### src/rtl/axi_lite_pkg.sv
// Shared types and constants for the single-outstanding AXI4-Lite master port.
// Latency: n/a (types and constants only).
// Backpressure: n/a.
package axi_lite_pkg;

  // Master FSM states: one request is in flight at a time.
  typedef enum logic [2:0] {
    ST_IDLE,
    ST_RADDR,
    ST_RDATA,
    ST_WADDR_DATA,
    ST_WRESP
  } state_e;

  localparam logic [1:0] RESP_OKAY    = 2'b00;
  localparam logic [2:0] PROT_DEFAULT = 3'b000;

endpackage

### src/rtl/axi_lite_master_port.sv
// Sequential AXI4-Lite master: one core request in, one AR/R or AW+W/B transaction out.
// Latency: accept at edge N -> AXI valids from N+1 -> resp_valid at N+3 with a zero-wait slave.
// Backpressure: req_ready only in IDLE; resp_valid is a one-cycle strobe with no backpressure.
//
// Ports:
//   clk, rstn                        clock, async active-low reset
//   req_valid/req_ready/req_we/...   core request (addr, wdata, wstrb)
//   resp_valid/resp_rdata/resp_err   completion strobe, read data (0 for writes), error flag
//   m_ar*/m_r*/m_aw*/m_w*/m_b*       AXI4-Lite master channels
module axi_lite_master_port
  import axi_lite_pkg::*;
#(
  parameter logic [2:0] PROT = PROT_DEFAULT
) (
  input  logic        clk,
  input  logic        rstn,
  // core request side
  input  logic        req_valid,
  output logic        req_ready,
  input  logic        req_we,
  input  logic [31:0] req_addr,
  input  logic [31:0] req_wdata,
  input  logic [3:0]  req_wstrb,
  // core response side
  output logic        resp_valid,
  output logic [31:0] resp_rdata,
  output logic        resp_err,
  // AR channel
  output logic [31:0] m_araddr,
  output logic        m_arvalid,
  input  logic        m_arready,
  output logic [2:0]  m_arprot,
  // R channel
  input  logic [31:0] m_rdata,
  input  logic [1:0]  m_rresp,
  input  logic        m_rvalid,
  output logic        m_rready,
  // AW channel
  output logic [31:0] m_awaddr,
  output logic        m_awvalid,
  input  logic        m_awready,
  output logic [2:0]  m_awprot,
  // W channel
  output logic [31:0] m_wdata,
  output logic [3:0]  m_wstrb,
  output logic        m_wvalid,
  input  logic        m_wready,
  // B channel
  input  logic [1:0]  m_bresp,
  input  logic        m_bvalid,
  output logic        m_bready
);

  state_e      state_q;
  logic [31:0] addr_q;
  logic [31:0] wdata_q;
  logic [3:0]  wstrb_q;
  logic        arvalid_q;
  logic        rready_q;
  logic        awvalid_q;
  logic        wvalid_q;
  logic        bready_q;
  logic        aw_done_q;
  logic        w_done_q;
  logic        resp_valid_q;
  logic        resp_err_q;
  logic [31:0] resp_rdata_q;

  logic        aw_hs;
  logic        w_hs;
  logic        aw_done_d;
  logic        w_done_d;

  // AW and W complete independently; a flag remembers each finished handshake
  // so the FSM only leaves WADDR_DATA once both have been seen.
  assign aw_hs     = awvalid_q & m_awready;
  assign w_hs      = wvalid_q & m_wready;
  assign aw_done_d = aw_done_q | aw_hs;
  assign w_done_d  = w_done_q | w_hs;

  always_ff @(posedge clk or negedge rstn) begin
    if (!rstn) begin
      state_q      <= ST_IDLE;
      addr_q       <= '0;
      wdata_q      <= '0;
      wstrb_q      <= '0;
      arvalid_q    <= 1'b0;
      rready_q     <= 1'b0;
      awvalid_q    <= 1'b0;
      wvalid_q     <= 1'b0;
      bready_q     <= 1'b0;
      aw_done_q    <= 1'b0;
      w_done_q     <= 1'b0;
      resp_valid_q <= 1'b0;
      resp_err_q   <= 1'b0;
      resp_rdata_q <= '0;
    end else begin
      // Response strobe lasts a single cycle unless re-armed below.
      resp_valid_q <= 1'b0;
      case (state_q)
        ST_IDLE: begin
          if (req_valid) begin
            addr_q  <= req_addr;
            wdata_q <= req_wdata;
            wstrb_q <= req_wstrb;
            if (req_we) begin
              awvalid_q <= 1'b1;
              wvalid_q  <= 1'b1;
              state_q   <= ST_WADDR_DATA;
            end else begin
              arvalid_q <= 1'b1;
              state_q   <= ST_RADDR;
            end
          end
        end
        ST_RADDR: begin
          if (m_arready) begin
            arvalid_q <= 1'b0;
            rready_q  <= 1'b1;
            state_q   <= ST_RDATA;
          end
        end
        ST_RDATA: begin
          if (m_rvalid) begin
            rready_q     <= 1'b0;
            resp_rdata_q <= m_rdata;
            resp_err_q   <= (m_rresp != RESP_OKAY);
            resp_valid_q <= 1'b1;
            state_q      <= ST_IDLE;
          end
        end
        ST_WADDR_DATA: begin
          if (aw_hs) awvalid_q <= 1'b0;
          if (w_hs)  wvalid_q  <= 1'b0;
          if (aw_done_d && w_done_d) begin
            aw_done_q <= 1'b0;
            w_done_q  <= 1'b0;
            bready_q  <= 1'b1;
            state_q   <= ST_WRESP;
          end else begin
            aw_done_q <= aw_done_d;
            w_done_q  <= w_done_d;
          end
        end
        ST_WRESP: begin
          if (m_bvalid) begin
            bready_q     <= 1'b0;
            resp_rdata_q <= '0;
            resp_err_q   <= (m_bresp != RESP_OKAY);
            resp_valid_q <= 1'b1;
            state_q      <= ST_IDLE;
          end
        end
        default: begin
          arvalid_q <= 1'b0;
          rready_q  <= 1'b0;
          awvalid_q <= 1'b0;
          wvalid_q  <= 1'b0;
          bready_q  <= 1'b0;
          aw_done_q <= 1'b0;
          w_done_q  <= 1'b0;
          state_q   <= ST_IDLE;
        end
      endcase
    end
  end

  assign req_ready  = (state_q == ST_IDLE);
  assign resp_valid = resp_valid_q;
  assign resp_rdata = resp_rdata_q;
  assign resp_err   = resp_err_q;

  assign m_araddr  = addr_q;
  assign m_arvalid = arvalid_q;
  assign m_arprot  = PROT;
  assign m_rready  = rready_q;
  assign m_awaddr  = addr_q;
  assign m_awvalid = awvalid_q;
  assign m_awprot  = PROT;
  assign m_wdata   = wdata_q;
  assign m_wstrb   = wstrb_q;
  assign m_wvalid  = wvalid_q;
  assign m_bready  = bready_q;

endmodule
### config.mk
export PLATFORM = asap7
export DESIGN_NAME = axi_lite_master_port
export DESIGN_NICKNAME = d
export VERILOG_FILES = /design/src/rtl/axi_lite_pkg.sv /design/src/rtl/axi_lite_master_port.sv
export SDC_FILE = /design/constraint.sdc
export NUM_CORES = 1
export LEC_CHECK = 0
export BUFFER_PORTS_ARGS = -buffer_cell BUFx2_ASAP7_75t_R
export CAP_MARGIN = 30
export CORE_AREA = 1.5 1.5 14.7 14.9
export CORNER = TC
export CTS_CLUSTER_SIZE = 8
export DETAILED_ROUTE_END_ITERATION = 16
export DIE_AREA = 0 0 16.2 16.4
export GPL_TIMING_DRIVEN = 0
export PLACE_DENSITY = 0.83
export SLEW_MARGIN = 5
export SYNTH_ARGS = -nofsm -noshare
export SYNTH_HDL_FRONTEND = slang
export SYNTH_SLANG_ARGS = --single-unit
### constraint.sdc
# times in ps, capacitances in fF
create_clock -name clk -period 235 [get_ports clk]
set_input_delay 35.25 -clock clk [delete_from_list [all_inputs] [get_ports clk]]
set_output_delay 35.25 -clock clk [all_outputs]
set_load 5 [all_outputs]
==> results by group, run 1 <==
Clocking
  • Clock root buffer: BUFx4
  • CTS max path bufs: 2
  • Sink Count: 112
  • H-tree levels: 3
  • CTS clk-pin slew, worst paths: approximately 30 ps
  • Number of CTS-inserted buffers: 9
  • CTS tree: done
  • Skew-Pair Late Insertion Delay: roughly 67 ps

Routing
  • DR vias: between 7000 and 8000
  • Routed WL per cell: ~2.1 µm
  • Pre-Repair DR Iteration Count: 5
  • Number of DRC markers in iteration 0: approximately 240
  • Number of nets with antenna violations after routing: 0
  • Vias per cell: roughly 6.1
  • DR DRC count: 0
  • Routed wire length: 2610 µm

Setup path
  • Register-to-register setup slack: -19 ps
  • CP Launch Point: state_q[2]$_DFFE_PN0P_
  • CP Buf/Inv Count: 3
  • Reg2Reg Depth: 7
  • Reg-to-Reg End: m_wdata[30]$_DFFE_PN0P_
  • CP most frequent cell: BUFx12f
  • CP Capture Point: m_wdata[30]$_DFFE_PN0P_
  • CP endpoint kind: register
  • Cell Chain, Critical Path: BUFx3 > AND3x4 > AND2x6 > BUFx12f > BUFx12f > NOR2x1 > AO21x1
  • Slowest stage delay, CP: between 70 and 80 ps
  • CP Depth: 7
  • Crit path kind: reg2reg
  • WP data required: roughly 280 ps
  • Peak fanout along the critical path: 6
  • Nature of the critical path startpoint: register
  • CP delay by family, top: buffers and inverters
  • CP max stage cell: DFFASRHQNx1
  • RR Startpoint: state_q[2]$_DFFE_PN0P_
  • WP data arrival: 303 ps

Run status
  • Outcome: complete, but fails checks
  • Failing checks: negative setup slack

Flow run
  • Max cap viols: 0

Cells and area
  • Layout cell share with drive strength beyond 1: a little under three fifths
  • Ant. Diodes: 0
  • Core Util, Final: about 75%
  • Area Growth Syn to Fin: 70.6%
  • Nets: 1257
  • Filler cell count: around 700
  • Final Cell Area: 131 µm²

Floorplanning
  • # rows: 49
  • Core footprint: around 170 µm²
  • Die H: roughly 16 µm
  • Die area: between 200 and 300 µm²
  • Die X: around 16 µm
  • Top Ports: 259
  • Initial Util: between 40% and 50%

Min path
  • Hold/Removal Path Class: in2reg

Placed design
  • Placement Setup Slack: -39.9 ps
  • Placed cell area: 104 µm²
  • IO Port Bufs: roughly 250
  • Post-DP HPWL: 1560 µm
  • RePlAce Congestion: approximately 0.56

STA
  • Slew of the pin with the lowest slew margin: roughly 140 ps
  • Setup ws final: -18.7 ps
  • Period utilization: 108%
  • # setup viols final: 112
  • Hold Fails Final Rpt: 0
  • Minimum clock period: about 250 ps
  • Hold WS: 4.56 ps
  • RSZ-0062 raised after global routing: yes
  • Slew Limit Fails: 0
  • Fmax: between 3 and 4 GHz
  • Post-Route Setup TNS: -1476 ps
  • Worst slew margin: 56.2%
  • Worst clock skew: between 4 and 5 ps

Synthesis
  • Unique masters post-synth: 26
  • Yosys warns: 1
  • Mapped cell area: 76.6 µm²
  • Synth Instances: 550
  • Synth Area per Inst: 0.139 µm²
  • Flops & latches, synth: about 110
  • Seq/Total Area, Yosys: 55.4%

Global routing
  • Largest net degree at the start of global routing: between 40 and 50
  • Vias in the first global route: between 7000 and 8000
  • Congestion Overflow GR: 0
  • First-pass GRT wire length: 3650 µm
  • Total GRT Usage: between 10 and 15%

Pwr
  • Leakage: 0.105 µW
  • Pwr/cell area: 33200 nW/µm²
  • Peak supply drop: 9.16 mV
==> logic make-up (layout without fill, tap and decap cells) <==
kind of cell / count (synthesis) / count (layout) / share of synthesized area [%]
compound gates: 128 / 128 / 15.8
buf+inv: 182 / 665 / 14.0
flops: 112 / 112 / 55.4
other cells: 2 / 118 / 0.114
simple gates: 126 / 126 / 14.7
==> what timing repair did <==
action,in CTS,in global routing
hold buffers,141,26
pin swaps,13,14
gates resized for setup,111,102
gates cloned,10,1
setup buffers,37,20
endpoints found under the hold margin,137,26
endpoints found under the setup margin,138,142
==> how the worst min path moves through the flow <==
stage,start,to,slack (ps),cells after the start
2_1_floorplan,rstn,aw_done_q$_DFFE_PN0N_,14,0
3_3_place_gp,m_bvalid,state_q[2]$_DFFE_PN0P_,54,2
4_1_cts,req_wdata[19],m_wdata[19]$_DFFE_PN0P_,0.2,3
3_5_place_dp,rstn,resp_rdata[9]$_DFFE_PN0P_,54,1
5_1_grt,req_addr[7],m_araddr[7]$_DFFE_PN0P_,-0.5,3
6_report,req_addr[3],m_araddr[3]$_DFFE_PN0P_,5,3
==> cells in the final DEF, fill, tap and decap left out, drive strengths merged <==
master / count
TIEHI: 112
DFFASRHQN: 112
OAI21: 4
INV: 119
AND4: 1
AOI21: 5
AND3: 37
NAND2: 7
AO21: 107
BUF: 546
OR2: 1
OA21: 9
TIELO: 6
OA211: 3
OR3: 4
NOR2: 72
OR4: 2
AND2: 2
==> per-layer routing <==
| layer | track usage [%] | wire length, µm |
|---|---|---|
| M3 | 22.4 | 1320 |
| M7 | 0 | 0 |
| M6 | 0 | 0 |
| M4 | 4.71 | 402 |
| M5 | 3.05 | 128 |
| M2 | 22.2 | 764 |
==> registers in the layout, indices dropped and copies added (netlist names) <==
signal	cells
w_done_q	1
resp_rdata	32
m_bready	1
m_awvalid	1
state_q	3
aw_done_q	1
m_araddr	32
m_wvalid	1
m_wstrb	4
resp_valid	1
m_arvalid	1
m_wdata	32
resp_err	1
m_rready	1
==> tightest hold or removal path, cell delays in order <==
cell    delay [ps]
BUFx2           16
BUFx2           18
AO21x1          20
==> Yosys cell counts, drive strengths merged <==
library cell	count	area share [%]
TIEHI	1	0.057
DFFASRHQN	112	55
TIELO	1	0.057
AND3	37	4.4
AND4	1	0.13
OR3	4	0.46
AO21	107	13
INV	116	6.7
NOR2	72	8.2
OAI21	4	0.61
OA211	3	0.46
OR2	1	0.11
BUF	66	7.3
OA21	9	1.2
AND2	2	0.30
OR4	2	0.27
AOI21	5	0.76
NAND2	7	0.80
==> power breakdown <==
group | internal [µW] | switching [µW]
clock | 130 | 186
combinational | 1350 | 1540
sequential | 944 | 188
==> final cells by class <==
class / instances / area (µm²) / share of cell area, %
Clock inverter: 3 / 0.262 / 0.201
Sequential cell: 112 / 42.5 / 32.5
Tie cell: 118 / 5.16 / 3.95
Clock buffer: 13 / 1.57 / 1.20
Buffer: 44 / 6.21 / 4.75
Tap cell: 98 / 2.86 / 2.19
Multi-Input combinational cell: 254 / 25.9 / 19.8
Timing Repair Buffer: 489 / 41.1 / 31.4
Inverter: 116 / 5.18 / 3.96
==> through the flow <==
step,power [µW],instances
6_report,4330,1247
5_1_grt,4450,1247
4_1_cts,4080,1220
3_5_place_dp,3350,1018
3_3_place_gp,3320,1016
2_1_floorplan,2770,666
Note: power is estimated with default switching activity, not from simulation.
==> inputs of run 2 (changes only) <==
--- a/config.mk
+++ b/config.mk
@@ -13,7 +13,7 @@
 export DETAILED_ROUTE_END_ITERATION = 16
 export DIE_AREA = 0 0 16.2 16.4
 export GPL_TIMING_DRIVEN = 0
-export PLACE_DENSITY = 0.83
+export PLACE_DENSITY_LB_ADDON = 0.25
 export SLEW_MARGIN = 5
 export SYNTH_ARGS = -nofsm -noshare
 export SYNTH_HDL_FRONTEND = slang
==> run 2 against run 1 <==
Against the previous run: the run still ends with negative setup slack unresolved; wire length decreased by 11%; cell count increased by 0.32%; die area stayed put; register-to-register slack got worse by 2 ps; clock skew up 0.50 ps; setup slack worse by 2.2 ps; total power is 1.9% lower; critical path depth unchanged; critical path type unchanged; largest power group unchanged.
==> results by group, run 2 (same netlist as run 1, synthesis figures left out) <==
Cells and area
  • Most common cell after layout, fill and taps aside: BUFx2
  • Final Cell Area: 130 µm²
  • Nets: 1262
  • Filler cell count: 714
  • Ant. Diodes: 0
  • Commonest cells after routing, fill and taps aside: 399 x BUFx2, 112 x INVx1, 112 x DFFASRHQNx1, 112 x TIEHIx1, 78 x AO21x1
  • Layout cell share with drive strength beyond 1: between 50% and 60%
  • Area Growth Syn to Fin: 70.2%

Pwr
  • Pwr/cell area: roughly 33000 nW/µm²
  • Peak supply drop: roughly 8.8 mV
  • Leakage: roughly 0.10 µW

Placed design
  • Post-DP HPWL: approximately 1500 µm
  • RePlAce Congestion: 0.559
  • Placed cell area: 104 µm²
  • Placement Setup Slack: -40.4 ps
  • IO Port Bufs: approximately 250

Routing
  • Pre-Repair DR Iteration Count: 4
  • Routed WL per cell: around 1.9 µm
  • Number of nets with antenna violations after routing: 0
  • Vias per cell: 5.79
  • DR vias: 7238
  • DR DRC count: 0
  • Number of DRC markers in iteration 0: approximately 190
  • Routed wire length: ~2300 µm

Min path
  • Hold/Removal Path Class: in2async

STA
  • Setup ws final: -20.9 ps
  • Slew of the pin with the lowest slew margin: roughly 90 ps
  • Slew Limit Fails: 0
  • Hold Fails Final Rpt: 0
  • Worst clock skew: 5.26 ps
  • Fmax: around 3.9 GHz
  • RSZ-0062 raised after global routing: yes
  • Period utilization: 109%
  • Hold WS: between 1.5 and 2 ps
  • Worst slew margin: 71.9%
  • Minimum clock period: between 200 and 300 ps
  • # setup viols final: about 110

Setup path
  • WP data required: around 280 ps
  • CP Launch Point: state_q[2]$_DFFE_PN0P_
  • Peak fanout along the critical path: 10
  • WP data arrival: 306 ps
  • Crit path kind: reg2reg
  • Nature of the critical path startpoint: register
  • RR Startpoint: state_q[2]$_DFFE_PN0P_
  • CP endpoint kind: register

Clocking
  • Number of CTS-inserted buffers: 9
  • Clock root buffer: BUFx4
  • CTS max path bufs: 2
  • Sink Count: 112
  • Skew-Pair Late Insertion Delay: ~68 ps
  • H-tree levels: 3
  • CTS clk-pin slew, worst paths: roughly 31 ps
  • CTS tree: done

Floorplanning
  • Die area: between 200 and 300 µm²
  • Die H: 16.4 µm
  • # rows: 49
  • Top Ports: around 260
  • Core footprint: between 150 and 200 µm²
  • Initial Util: approximately 44%
  • Die X: ~16 µm

Global routing
  • Vias in the first global route: between 6000 and 7000
  • Total GRT Usage: 9.95%
  • First-pass GRT wire length: between 3000 and 4000 µm
  • Largest net degree at the start of global routing: 57
  • Congestion Overflow GR: 0

Run status
  • Failing checks: negative setup slack
  • Outcome: complete, but fails checks

Flow run
  • Max cap viols: 0
run 2: cell count changes in the layout (fill, tap and decap cells not counted), moves of 3 or more:
cell     delta
BUFx4f      +8
BUFx12f     -5
BUFx6f      -5
BUFx3       +3
run 2: final cells by class:
type                            count  area [µm²]  share of cell area [%]
Timing Repair Buffer              498        41.1                    31.5
Tie cell                          118        5.16                    3.96
Tap cell                           98        2.86                    2.19
Buffer                             39        5.73                    4.40
Clock buffer                       12        1.50                    1.15
Clock inverter                      3       0.277                   0.212
Multi-Input combinational cell    255        26.1                    20.1
Sequential cell                   112        42.5                    32.6
Inverter                          116        5.18                    3.97
run 2: final timing paths:
kind,to,slack [ps],cells after the start
setup / recovery,m_wdata[23]$_DFFE_PN0P_,-21,7
hold / removal,m_wvalid$_DFFE_PN0P_,2,3
setup reg to reg,m_wdata[23]$_DFFE_PN0P_,-21,7
hold reg to reg,aw_done_q$_DFFE_PN0N_,56,1
max in group asynchronous,m_wdata[26]$_DFFE_PN0P_,189,3
min in group clk,m_wdata[8]$_DFFE_PN0P_,4,3
run 2: where the power goes:
part | total (µW) | switching [µW] | leakage (µW) | internal, µW
clock network | 309 | 182 | 0.00226 | 126
logic | 2830 | 1510 | 0.0830 | 1320
registers | 1110 | 170 | 0.0190 | 944
run 2: what timing repair did:
action	in CTS	in global routing
hold endpoints to repair	120	18
hold buffers	150	18
gates cloned	7	2
endpoints found under the setup margin	142	147
pin swaps	7	11
setup buffers	41	27
resized for setup	103	92
run 2: through the flow:
step,util [%],instances,setup TNS [ps],power (µW)
2_1_floorplan,-,666,-527,2770
3_3_place_gp,59.1,1016,-1782,3330
3_5_place_dp,59.6,1018,-1779,3350
4_1_cts,71.6,1228,-1037,4030
5_1_grt,74.8,1251,-2116,4380
6_report,74.8,1251,-1465,4250
run 2: per-layer routing:
metal	track usage (%)	share of wire, %	routed length, µm
M2	19.8	31	724
M3	21.1	51	1180
M7	0	0	0
M5	4.19	6.4	150
M6	0	0	0
M4	3.46	12	280
run 2: worst max-delay path, cell delays in order, from the launching register on:
cell and delay [ps]:
DFFASRHQNx1 74, BUFx3 28, AND3x4 25, AND2x4 28
BUFx12f 25, BUFx12f 24, NOR2x1 11, AO21x1 18
==> inputs of run 3 (changes only) <==
--- a/config.mk
+++ b/config.mk
@@ -9,6 +9,7 @@
 export CAP_MARGIN = 30
 export CORE_AREA = 1.5 1.5 14.7 14.9
 export CORNER = TC
+export CTS_BUF_LIST = BUFx16f_ASAP7_75t_R
 export CTS_CLUSTER_SIZE = 8
 export DETAILED_ROUTE_END_ITERATION = 16
 export DIE_AREA = 0 0 16.2 16.4
==> run 3 against run 2 <==
Against the previous run: the run still ends with negative setup slack unresolved; setup slack better by 5.2 ps; sequential power is 4% higher; clock skew is 1.5 ps lower; critical endpoint is now resp_rdata[3]$_DFFE_PN0P_; global-route usage is 1.3 points lower.
==> results by group, run 3 (same netlist as run 1, synthesis figures left out) <==
Cells and area
  • Nets: 1076
  • Ant. Diodes: 0
  • Area Growth Syn to Fin: 51.1%
  • Layout cell share with drive strength beyond 1: 47.4%
  • Commonest cells after routing, fill and taps aside: 290 x BUFx2, 113 x INVx1, 112 x DFFASRHQNx1, 112 x TIEHIx1, 78 x AO21x1
  • Most common cell after layout, fill and taps aside: BUFx2
  • Final non-filler cell total: about 1100

Routing
  • Routed wire length: 1970 µm
  • Pre-Repair DR Iteration Count: 4
  • Routed WL per cell: 1.85 µm
  • Number of nets with antenna violations after routing: 0
  • Number of DRC markers in iteration 0: roughly 140
  • DR vias: just over 6000
  • Vias per cell: 5.81
  • DR DRC count: 0

Flow run
  • Max cap viols: 0

Global routing
  • Total GRT Usage: approximately 8.7%
  • Congestion Overflow GR: 0
  • Vias in the first global route: between 5000 and 6000
  • First-pass GRT wire length: between 2000 and 3000 µm
  • Largest net degree at the start of global routing: 57

Floorplanning
  • Die X: 16.2 µm
  • Initial Util: roughly 44%
  • # rows: 49
  • Die area: about 270 µm²
  • Top Ports: between 200 and 300
  • Core footprint: around 170 µm²
  • Die H: between 15 and 20 µm

STA
  • Slew Limit Fails: 0
  • # setup viols final: 110
  • Worst slew margin: around three quarters
  • Period utilization: 107%
  • Post-Route Setup TNS: -1209 ps
  • Setup ws final: -15.7 ps
  • Hold WS: 3.50 ps
  • Worst clock skew: 3.77 ps
  • Minimum clock period: ~250 ps
  • Fmax: ~4 GHz
  • Slew of the pin with the lowest slew margin: approximately 80 ps
  • Hold Fails Final Rpt: 0
  • RSZ-0062 raised after global routing: yes

Pwr
  • Pwr/cell area: approximately 36000 nW/µm²
  • Peak supply drop: approximately 8.5 mV
  • Leakage: approximately 0.09 µW

Setup path
  • Register-to-register setup slack: -16 ps
  • Peak fanout along the critical path: 6
  • WP data arrival: around 280 ps
  • CP endpoint kind: register
  • WP data required: 266 ps
  • Reg2Reg Depth: 7
  • Nature of the critical path startpoint: register
  • RR Startpoint: state_q[2]$_DFFE_PN0P_
  • Reg-to-Reg End: resp_rdata[3]$_DFFE_PN0P_
  • Crit path kind: reg2reg
  • CP Launch Point: state_q[2]$_DFFE_PN0P_

Min path
  • WHS Path Cells: 2
  • Hold EP: state_q[2]$_DFFE_PN0P_
  • Hold/Removal Path Class: in2reg
  • Hold path start: m_bvalid

Placed design
  • IO Port Bufs: between 200 and 300
  • RePlAce Congestion: 0.559
  • Post-DP HPWL: about 1500 µm
  • Placed cell count: 1018
  • Placement Setup Slack: -40.4 ps

Run status
  • Failing checks: negative setup slack
  • Outcome: complete, but fails checks

Clocking
  • Skew-Pair Late Insertion Delay: 48 ps
  • CTS tree: done
  • H-tree levels: 3
  • Number of CTS-inserted buffers: 9
  • CTS clk-pin slew, worst paths: ~13 ps
  • Clock root buffer: BUFx16f
  • CTS max path bufs: 2
  • Sink Count: 112
## run 3: power breakdown
part	leakage, µW	switching [µW]	internal (µW)	total (µW)
clock	0.00509	214	273	487
sequential	0.0190	199	953	1150
combinational	0.0645	1390	1130	2520
## run 3: final cells by class
type                       count  area [µm²]
multi-input combinational    255        26.0
timing repair buffer         286        23.4
fill                         923        58.6
tap                           98        2.86
inverter                     116        5.18
tie                          118        5.16
sequential                   112        42.5
clock inverter                 6       0.452
clock buffer                   9        2.89
buffer                        65        7.30
## run 3: routing by layer
layer | global-route usage, % | wire length (µm) | vias to the layer above
M7 | 0 | 0 | -
M6 | 0 | 0 | 0
M5 | 4.55 | 161 | 2
M4 | 4.07 | 273 | 149
M3 | 16.0 | 879 | 473
M2 | 18.4 | 655 | 3205
M1 | - | - | 2355
## run 3: how the worst max path moves through the flow
| stage | end | slack [ps] | depth (start not counted) |
|---|---|---|---|
| after detailed placement | resp_rdata[18]$_DFFE_PN0P_ | -40 | 7 |
| final | resp_rdata[3]$_DFFE_PN0P_ | -16 | 7 |
| after global routing | resp_rdata[29]$_DFFE_PN0P_ | -20 | 8 |
| after global placement | resp_rdata[12]$_DFFE_PN0P_ | -41 | 7 |
| after CTS | resp_rdata[12]$_DFFE_PN0P_ | -14 | 8 |
| after floorplan | resp_rdata[22]$_DFFE_PN0P_ | -18 | 7 |
## run 3: worst max-delay path: stages, from the launching register on
cell         delay, ps
DFFASRHQNx1         66
BUFx3               27
AND3x1              26
OAI21x1             19
INVx3               25
BUFx4f              26
AND3x1              24
AO21x2              17
## run 3: per-stage QoR
step	utilization [%]	instance area [µm²]	power (µW)
finish	66.4	116	4160
global route	66.4	116	4290
CTS	64.3	112	4030
detailed placement	59.6	104	3350
global placement	59.1	103	3330
floorplan	-	81.7	2770
## run 3: repair_timing
action / 4_1_cts / 5_1_grt
pin swaps: 8 / 12
endpoints found under the hold margin: 14 / 0
resized for setup: 69 / 48
setup buffers: 12 / 8
hold buffers: 1 / 0
cloned: 7 / 5
endpoints found under the setup margin: 111 / 110
